[config.mk]
export PLATFORM = ihp-sg13g2
export DESIGN_NAME = cache_line_wr_sched
export DESIGN_NICKNAME = d
export VERILOG_FILES = /design/src/rtl/cache_line_wr_sched.sv
export SDC_FILE = /design/constraint.sdc
export NUM_CORES = 1
export LEC_CHECK = 0
export BUFFER_PORTS_ARGS = -buffer_cell sg13g2_buf_2
export CORE_ASPECT_RATIO = 1.5
export CORE_MARGIN = 25
export CORE_UTILIZATION = 59
export DETAILED_ROUTE_END_ITERATION = 10
export PLACE_DENSITY = 0.95
export SLEW_MARGIN = 40
export SYNTH_ARGS = -nofsm -noshare
export SYNTH_HDL_FRONTEND = slang
export SYNTH_SLANG_ARGS = --single-unit
export TNS_END_PERCENT = 100
[constraint.sdc]
create_clock -name clk -period 2.5 [get_ports clk]
set_input_delay 0 -clock clk [delete_from_list [all_inputs] [get_ports clk]]
set_output_delay 0 -clock clk [all_outputs]
set_load 0.1 [all_outputs]
[src/rtl/cache_line_wr_sched.sv]
// Line-write port scheduler: round-robin between I-side and D-side refills,
// plus a full 128-line invalidate sweep on flush request.
module cache_line_wr_sched #(
    parameter int LINES = 128,
    parameter int IDX_W = 7
) (
    input  logic              clk,
    input  logic              rst_n,
    input  logic              flush_req,
    output logic              flush_busy,
    output logic              flush_done,
    input  logic              req0_valid,
    input  logic [IDX_W-1:0]  req0_idx,
    output logic              req0_ready,
    input  logic              req1_valid,
    input  logic [IDX_W-1:0]  req1_idx,
    output logic              req1_ready,
    output logic              wr_en,
    output logic [IDX_W-1:0]  wr_idx,
    output logic [LINES-1:0]  wr_onehot,
    output logic [1:0]        wr_src,
    output logic              wr_clr
);

    typedef enum logic {IDLE, FLUSH} state_t;

    localparam logic [1:0]       SRC_P0   = 2'b00;
    localparam logic [1:0]       SRC_P1   = 2'b01;
    localparam logic [1:0]       SRC_FL   = 2'b10;
    localparam logic [IDX_W-1:0] LAST_IDX = IDX_W'(LINES - 1);

    state_t           state;
    logic [IDX_W-1:0] cnt;
    logic             last;
    logic             grant0;
    logic             grant1;

    function automatic logic [LINES-1:0] decode(input logic [IDX_W-1:0] idx);
        logic [LINES-1:0] vec;
        vec      = '0;
        vec[idx] = 1'b1;
        return vec;
    endfunction

    // A pending flush request blocks both ports for the cycle it is taken.
    always_comb begin
        grant0 = 1'b0;
        grant1 = 1'b0;
        if (state == IDLE && !flush_req) begin
            if (req0_valid && req1_valid) begin
                grant0 = last;
                grant1 = !last;
            end else begin
                grant0 = req0_valid;
                grant1 = req1_valid;
            end
        end
    end

    assign req0_ready = grant0;
    assign req1_ready = grant1;
    assign flush_busy = (state == FLUSH);

    always_ff @(posedge clk or negedge rst_n) begin
        if (!rst_n) begin
            state      <= IDLE;
            cnt        <= '0;
            last       <= 1'b1;
            wr_en      <= 1'b0;
            wr_idx     <= '0;
            wr_onehot  <= '0;
            wr_src     <= SRC_P0;
            wr_clr     <= 1'b0;
            flush_done <= 1'b0;
        end else begin
            wr_en      <= 1'b0;
            wr_onehot  <= '0;
            wr_clr     <= 1'b0;
            flush_done <= 1'b0;
            case (state)
                IDLE: begin
                    if (flush_req) begin
                        state <= FLUSH;
                        cnt   <= '0;
                    end else if (grant0) begin
                        wr_en     <= 1'b1;
                        wr_idx    <= req0_idx;
                        wr_onehot <= decode(req0_idx);
                        wr_src    <= SRC_P0;
                        last      <= 1'b0;
                    end else if (grant1) begin
                        wr_en     <= 1'b1;
                        wr_idx    <= req1_idx;
                        wr_onehot <= decode(req1_idx);
                        wr_src    <= SRC_P1;
                        last      <= 1'b1;
                    end
                end
                FLUSH: begin
                    wr_en     <= 1'b1;
                    wr_idx    <= cnt;
                    wr_onehot <= decode(cnt);
                    wr_src    <= SRC_FL;
                    wr_clr    <= 1'b1;
                    if (cnt == LAST_IDX) begin
                        state      <= IDLE;
                        cnt        <= '0;
                        flush_done <= 1'b1;
                    end else begin
                        cnt <= cnt + 1'b1;
                    end
                end
                default: state <= IDLE;
            endcase
        end
    end

endmodule

==> reports/results.ini, run 1 <==
[power_and_ir_drop]
pwr-share-seq=0.448
sw_frac_of_total=0.284
internal_power_w=0.00585
p_clk_frac=0.341
p_leak_nw=480
worst_ir_drop_vdd_mv=7.82
p_switching_w=0.00232
power_density_nw_per_um2=510
pwr-share-comb=0.210

[setup_path]
cp-end-kind=register
crit_path_start=flush_busy
critPathMostFrequentCell=dlygate4sd3_1
reg2reg_from=flush_busy
worstSetupPathType=reg2reg
cp.required_ns=2.74
cp_cell_sequence=buf_1 -> nor2_1 -> and3_1 -> nand4_1 -> dlygate4sd3_1 -> o21ai_1 -> dlygate4sd3_1
cp_max_fo=7
rr_worst_depth=7
start_kind=register
cpPeakStageDelay_ns=0.43
worst_ep_arrival_time_ns=2.23
cp_slowest_cell=dlygate4sd3_1

[finish]
final_net_count=977
syn_to_final_growth_pct=25.3
diodes=0
drive_gt1_frac=0.248
register_area_um2=7300
final_core_util=0.754
instances_no_fill=967
fillers=745
multi_input_area_um2=4650

[die]
start_util=0.602
dieArea_um2=39200
rows=47
die_w_um=170
die_height_um=230
core-area_um2=21200
tapCellCount=0
io_pins=162

[sta]
max_freq_mhz=505
drv_fanout=1
setup_viol=0
slew_violations=0
rsz0062_at_grt=no
fin_crit_sh=0.792
hold_viol_final=0
maxSlewHeadroom=0.728
timing.hold.ws_ns=0.00553
fin_skew_ns=0.0160
tns_ns=0
tightest_slew_ns=0.681
period_needed_ns=1.98

[logic_synthesis]
synth.distinct_cells=32
synthTopCellsByArea=dfrbpq_1, a22oi_1, o21ai_1
synth_top_cell_area_share=0.571
yosysMostFrequentCell=dfrbpq_1
ys.flop_type=dfrbpq_1
ys_ff_latch=149
synthTopCellsByCount=dfrbpq_1, a22oi_1, o21ai_1
avgSynthCellArea_um2=18.2
synth.net_count=723
syn_inst=704
yosysWarnings=1
synth_area_um2=12800
synth_area_leader_cell=dfrbpq_1
ys_seq_area_frac=0.571

[clock_network]
post-cts-setup-buffers=0
postCtsHoldBufs=19
path_clk_slew_ns=0.03
htree_levels=5
cts_sinks=149
cts_made_buffers=49
cts_tree=built
insertion_delay_ns=0.37
clock-root-buffer=buf_8
clock_path_buffers=3
cts_resized=0

[global_routing]
antenna_found_initial=0
grt_max_degree=17
grt-ovfl-total=0
grt_pass1_wl_um=56300
globalRouteTotalUtil=0.131
grt_pass1_vias=7071

[routing]
drc_errors=0
dr.pass1.iters=5
drtIter0Drc=1170
vias=7625
wire_per_inst_um=40.1
wl_um=38800
viasPerCell=7.89
antenna_left=0

[job]
drv_cap=0

[place]
dpl.cell_count=888
hpwl_um=27100
finalWeightedCongestion=0.582
port_buffers=161

[worst_hold_path]
hp-class=in2async

[run_status]
outcome=finished, violations left
violations=max-fanout violations

==> state kept, by name (all words and copies together), names as in the netlist <==
name	cells
wr_onehot	128
flush_done	1
flush_busy	1
last	1
wr_en	1
cnt	7
wr_idx	7
wr_src	2
wr_clr	1
==> cells in the final DEF (no fill, tap or decap), types with 4 or more instances in the layout <==
cell type      instances
buf_2                161
dfrbpq_1             149
a22oi_1              135
o21ai_1              113
buf_1                 87
nand2_1               80
buf_8                 33
nor2_1                32
inv_1                 29
nand2b_1              25
dlygate4sd3_1         19
buf_16                16
nor4_2                12
nor3_2                10
nor3_1                 9
nand3_1                9
a21oi_1                8
nand2_2                6
nand3b_1               4
or2_1                  4
nor4_1                 4
==> metal layers <==
metal / track usage / vias up / wire length [um]
Metal1: - / 3202 / -
Metal2: 0.344 / 3457 / 17300
Metal3: 0.166 / 884 / 14300
Metal4: 0.0395 / 82 / 6860
Metal5: 0.000364 / - / 340
==> per-stage QoR <==
stage	power [W]	cell area [um2]	setup WS, ns
finish	0.00817	16000	0.519
global route	0.00836	16000	0.445
CTS	0.00811	16000	0.584
detailed placement	0.00525	14100	0.863
global placement	0.00521	14100	0.958
floorplan	0.00483	12800	0.896
==> final timing paths <==
check / endpoint / slack, ns
max in group asynchronous: wr_onehot[50] / 1.84
min in group clk: wr_onehot[96] / 0.04
worst min register to register: wr_src[1] / 0.31
worst max-delay path: wr_onehot[97] / 0.52
worst max register to register: wr_onehot[97] / 0.52
worst min-delay path: wr_onehot[90] / 0.006
==> layout make-up <==
type                    instances  share of cell area
flip-flops and latches        149               0.456
multi-input cells             473               0.290
repair buffers                267               0.150
clock buffers                  49              0.0939
inverters                      18             0.00612
clock inverters                11             0.00374
==> kinds of logic (layout without fill, tap and decap cells) <==
group | count (synthesis) | after routing | synth area share
buffers and inverters | 82 | 345 | 0.0648
flip-flops | 149 | 149 | 0.571
AO/OA/AOI/OAI | 260 | 260 | 0.205
XOR/XNOR | 1 | 1 | 0.00114
AND/OR/NAND/NOR | 212 | 212 | 0.158
==> power by group through the flow <==
stage                     registers, W  clock network, W  logic (W)
final                          0.00366           0.00279    0.00172
after global routing           0.00368           0.00290    0.00179
after CTS                      0.00366           0.00278    0.00168
after detailed placement       0.00368                 0    0.00157
after global placement         0.00367                 0    0.00154
after floorplan                0.00423                 0   0.000606
==> critical path, delay by kind of cell, from the launching register on <==
family	cells	cell delay, ns
buffers and inverters	3	0.98
and+or+nand+nor	3	0.57
DFF	1	0.22
AOI/OAI and AO/OA	1	0.11
Power figures use the tool's default switching activity.
==> run 2, diff against run 1 <==
- CORE_UTILIZATION: 59 -> 50
- PLACE_DENSITY: 0.95 -> 0.89
- clock period: 2.5 -> 1.7 ns (I/O delays scaled with it)
==> reports/results.ini, run 2 (same netlist as run 1, synthesis figures left out) <==
[finish]
final_common_cell=buf_2
syn_to_final_growth_pct=27.2
final_cell_mix=buf_2, dfrbpq_1, a22oi_1, o21ai_1, buf_1
final_net_count=999  ; +2.3%
drive_gt1_frac=0.256  ; +0.00762
diodes=0  ; unchanged
final_cell_area_um2=16300  ; +1.5%
regMostFlops=wr_onehot
reg_top3=wr_onehot: 128 flops, cnt: 7 flops, wr_idx: 7 flops
largest_reg_flops=128  ; unchanged
final_core_util=0.648  ; -0.106

[sta]
maxSlewHeadroom=0.790  ; +0.0615
slew_violations=0  ; unchanged
fin_skew_ns=0.0177  ; +0.00168 ns
period_needed_ns=1.70  ; -0.285 ns
max_freq_mhz=590  ; +17%
rsz0062_at_grt=no
hold_viol_final=0  ; unchanged
timing.hold.ws_ns=0.0683  ; +0.0628 ns
fin_crit_sh=0.997  ; +0.205
tightest_slew_ns=0.527  ; -0.154 ns
setup_viol=0  ; unchanged
tns_ns=0  ; unchanged
drv_fanout=1  ; unchanged

[clock_network]
clock-root-buffer=buf_8
cts_made_buffers=49  ; unchanged
insertion_delay_ns=0.37  ; about the same
path_clk_slew_ns=0.03  ; about the same
clock_path_buffers=3  ; unchanged
cts_tree=built
cts_sinks=149  ; unchanged
htree_levels=5  ; unchanged

[routing]
drtIter0Drc=885  ; -24%
drc_errors=0  ; unchanged
vias=7323  ; -4.0%
viasPerCell=7.40  ; -6.1%
dr.pass1.iters=5  ; unchanged
wire_per_inst_um=37.0  ; -7.8%
antenna_left=0  ; unchanged
wl_um=36600  ; -5.7%

[setup_path]
rr_endpoint=wr_onehot[97]
rr_worst_depth=6  ; -1
start_kind=register
crit_path_start=flush_busy
cp_max_fo=8  ; +1
cp-end-kind=register
cp.required_ns=1.95  ; -0.79 ns
reg2reg_from=flush_busy
rrSetupSlack_ns=0.004  ; -0.51 ns
cp_slowest_cell=dlygate4sd3_1
worstSetupPathType=reg2reg
cp_cell_sequence=or2_1 -> nor4_2 -> buf_1 -> a22oi_1 -> o21ai_1 -> dlygate4sd3_1
worst_ep_arrival_time_ns=1.95  ; -0.28 ns
cpPeakStageDelay_ns=0.41  ; -0.02 ns
cp-endpoint=wr_onehot[97]

[run_status]
outcome=finished, violations left
violations=max-fanout violations

[power_and_ir_drop]
worst_ir_drop_vdd_mv=7.02  ; -10%
pwr-share-comb=0.208  ; -0.002
power_density_nw_per_um2=732  ; +44%
p_leak_nw=679  ; +41%
internal_power_w=0.00860  ; +47%
sw_frac_of_total=0.277  ; -0.00613
p_switching_w=0.00330  ; +43%
p_clk_frac=0.340  ; about the same
pwr-share-seq=0.452  ; +0.004

[place]
port_buffers=161  ; unchanged
hpwl_um=27200  ; +0.32%
finalWeightedCongestion=0.644  ; +11%
place_area_um2=14300  ; +1.0%

[global_routing]
grt_pass1_vias=6880  ; -2.7%
grt-ovfl-total=0  ; unchanged
antenna_found_initial=0  ; unchanged
globalRouteTotalUtil=0.107  ; -0.0239
grt_max_degree=17  ; unchanged
grt_pass1_wl_um=53500  ; -5.0%

[die]
core-area_um2=25100  ; +18%
dieArea_um2=44400  ; +13%
rows=51  ; +8.5%
tapCellCount=0  ; unchanged
die_height_um=246  ; +6.8%
io_pins=162  ; unchanged
start_util=0.510  ; -0.0922
die_w_um=181  ; +6.1%

[job]
drv_cap=0  ; unchanged

[worst_hold_path]
hp-class=in2reg

-- run 2: layout make-up --
type	instances	area, um2
Sequential cell	149	7300
Clock buffer	49	1500
Multi-Input combinational cell	473	4660
Timing Repair Buffer	289	2640
Fill cell	1200	8820
Inverter	18	98.0
Clock inverter	11	59.9
-- run 2: worst min-delay path by stage --
stage	startpoint	end	cells past startpoint
2_1_floorplan	rst_n	cnt[0]	0
3_3_place_gp	req1_idx[4]	wr_idx[4]	3
3_5_place_dp	req1_idx[4]	wr_idx[4]	3
4_1_cts	req1_valid	last	3
5_1_grt	req0_idx[6]	wr_onehot[9]	4
6_report	req0_idx[6]	wr_onehot[2]	4
-- run 2: per-layer routing --
metal / wire (um) / track usage / vias up
Metal4: 5250 / 0.0180 / 32
Metal2: 17200 / 0.286 / 3326
Metal1: - / - / 3241
Metal5: 152 / 0.000548 / -
Metal3: 14000 / 0.143 / 724
-- run 2: per-stage QoR --
step	instances	power [W]	setup slack, ns
finish	989	0.0119	0.00441
global route	989	0.0123	0.00865
CTS	986	0.0119	0.0136
detailed placement	904	0.00776	0.204
global placement	904	0.00771	0.242
floorplan	704	0.00711	0.0957
-- run 2: critical path: cells and delay by family (launching register included) --
family,cells,cell delay (ns)
buffers and inverters,2,0.65
AND/OR/NAND/NOR,2,0.53
flip-flops,1,0.22
AO/OA/AOI/OAI,2,0.19
-- run 2: power by group through the flow --
stage                     Sequential, W  Clock [W]  Combinational [W]
final                           0.00538    0.00404            0.00248
after global routing            0.00541    0.00426            0.00261
after detailed placement        0.00542          0            0.00234
after global placement          0.00540          0            0.00231
after floorplan                 0.00622          0           0.000890
after CTS                       0.00538    0.00406            0.00244
-- run 2: what timing repair did --
item | CTS | global route
gates resized for setup | 0 | 1
hold endpoints to repair | 22 | 2
hold buffers | 22 | 3
endpoints found under the setup margin | 0 | 2
setup buffers | 0 | 0
==> run 3, diff against run 2 <==
- PLACE_DENSITY: 0.89 -> 0.82
==> reports/results.ini, run 3 (same netlist as run 1, synthesis figures left out) <==
[run_status]
outcome=finished, violations left
violations=max-fanout violations

[sta]
timing.hold.ws_ns=0.0279  ; -0.0404 ns
drv_fanout=1  ; unchanged
maxSlewHeadroom=0.786  ; -0.00375
tns_ns=0  ; unchanged
hold_viol_final=0  ; unchanged
fin_crit_sh=0.951  ; -0.0459
rsz0062_at_grt=no
fin_skew_ns=0.0234  ; +0.00571 ns
slew_violations=0  ; unchanged
setup_viol=0  ; unchanged
tightest_slew_ns=0.536  ; +0.00941 ns
period_needed_ns=1.62  ; -0.0781 ns
max_freq_mhz=618  ; +4.8%

[global_routing]
grt_pass1_wl_um=52500  ; -1.9%
globalRouteTotalUtil=0.105  ; -0.00187
grt_max_degree=17  ; unchanged
antenna_found_initial=0  ; unchanged
grt_pass1_vias=6690  ; -2.8%
grt-ovfl-total=0  ; unchanged

[clock_network]
cts_made_buffers=49  ; unchanged
clock-root-buffer=buf_8
cts_sinks=149  ; unchanged
clock_path_buffers=3  ; unchanged
insertion_delay_ns=0.38  ; about the same
path_clk_slew_ns=0.03  ; about the same
cts_tree=built
htree_levels=5  ; unchanged

[worst_hold_path]
hold_depth=4  ; unchanged
hp-class=in2reg

[setup_path]
worst_ep_arrival_time_ns=1.88  ; -0.07 ns
cp_cell_sequence=or2_1 -> nor4_2 -> buf_2 -> a22oi_1 -> o21ai_1 -> dlygate4sd3_1
cp_slowest_cell=dlygate4sd3_1
cp-end-kind=register
cp.required_ns=1.96  ; about the same
crit_family=buffers and inverters
worstSetupPathType=reg2reg
cp_max_fo=7  ; -1
cpPeakStageDelay_ns=0.41  ; about the same
cp.depth=6  ; unchanged
start_kind=register
critical_path_buf_inv_count=2  ; unchanged
rr_worst_depth=6  ; unchanged

[die]
core-area_um2=25100  ; unchanged
dieArea_um2=44400  ; unchanged
die_height_um=246  ; unchanged
start_util=0.510  ; unchanged
tapCellCount=0  ; unchanged
io_pins=162  ; unchanged
rows=51  ; unchanged
die_w_um=181  ; unchanged

[place]
finalWeightedCongestion=0.586  ; -9.0%
hpwl_um=27000  ; -0.83%
port_buffers=161  ; unchanged

[finish]
drive_gt1_frac=0.259  ; +0.00333
syn_to_final_growth_pct=26.7
reg_top3=wr_onehot: 128 flops, cnt: 7 flops, wr_idx: 7 flops
final_cell_mix=buf_2, dfrbpq_1, a22oi_1, o21ai_1, buf_1
final_net_count=994  ; -0.50%
largest_reg_flops=128  ; unchanged
final_common_cell=buf_2
regMostFlops=wr_onehot
final_core_util=0.646  ; -0.00282
diodes=0  ; unchanged

[routing]
wire_per_inst_um=36.4  ; -1.8%
viasPerCell=7.28  ; -1.7%
drtIter0Drc=672  ; -24%
wl_um=35800  ; -2.3%
vias=7159  ; -2.2%
dr.pass1.iters=5  ; unchanged
drc_errors=0  ; unchanged
antenna_left=0  ; unchanged

[power_and_ir_drop]
p_leak_nw=682  ; +0.44%
power_density_nw_per_um2=734  ; +0.18%
worst_ir_drop_vdd_mv=9.58  ; +37%

[job]
drv_cap=0  ; unchanged

==> run 3: cell types whose count changed in the layout (fill, tap and decap cells not counted), sizes merged <==
cell	previous run	this run
dlygate4sd3	25	20
==> run 3: metal layers <==
layer   part of all wire  routed length, um  GRT usage
Metal5            0.0015                 52          0
Metal3              0.40              14200      0.143
Metal2              0.49              17500      0.282
Metal4              0.11               4090     0.0141
==> run 3: final timing paths <==
path / from / endpoint / slack [ns]
min in group asynchronous: rst_n / wr_onehot[92] / 0.29
worst max-delay path: flush_busy / wr_onehot[97] / 0.08
worst min-delay path: req1_valid / wr_src[1] / 0.03
worst max register to register: flush_busy / wr_onehot[97] / 0.08
worst min register to register: wr_idx[2] / wr_idx[2] / 0.30
max in group asynchronous: rst_n / wr_onehot[73] / 0.75
==> run 3: power breakdown <==
part / total [W] / internal [W] / switching [W]
Sequential: 0.00539 / 0.00523 / 0.000167
Combinational: 0.00243 / 0.000550 / 0.00188
Clock: 0.00405 / 0.00281 / 0.00124
==> run 3: area by class of cell <==
| class | count | area [um2] |
|---|---|---|
| clock buffers | 49 | 1500 |
| multi-input cells | 473 | 4660 |
| inverters | 18 | 98.0 |
| fillers | 1205 | 8890 |
| clock inverters | 11 | 59.9 |
| repair buffers | 284 | 2570 |
| flip-flops and latches | 149 | 7300 |
==> run 3: worst reg2reg max path, delay by kind of cell (launching register included) <==
family	cells	stage delay, ns
and+or+nand+nor	2	0.46
DFF	1	0.22
AOI/OAI and AO/OA	2	0.17
buffers and inverters	2	0.63
==> run 3: repair_timing <==
| item | CTS | global route |
|---|---|---|
| setup endpoints to repair | 0 | 16 |
| hold endpoints to repair | 26 | 0 |
| hold buffers | 20 | 0 |
| gates resized for setup | 0 | 5 |
| setup buffers | 0 | 7 |
==> run 3: stage by stage <==
step | std cells | power (W) | setup slack, ns | instance area [um2]
floorplan | 704 | 0.00711 | 0.0957 | 12800
global placement | 897 | 0.00771 | 0.203 | 14200
detailed placement | 897 | 0.00774 | 0.189 | 14200
CTS | 977 | 0.0119 | 0.0198 | 16100
global route | 984 | 0.0122 | 0.00104 | 16200
finish | 984 | 0.0119 | 0.0825 | 16200
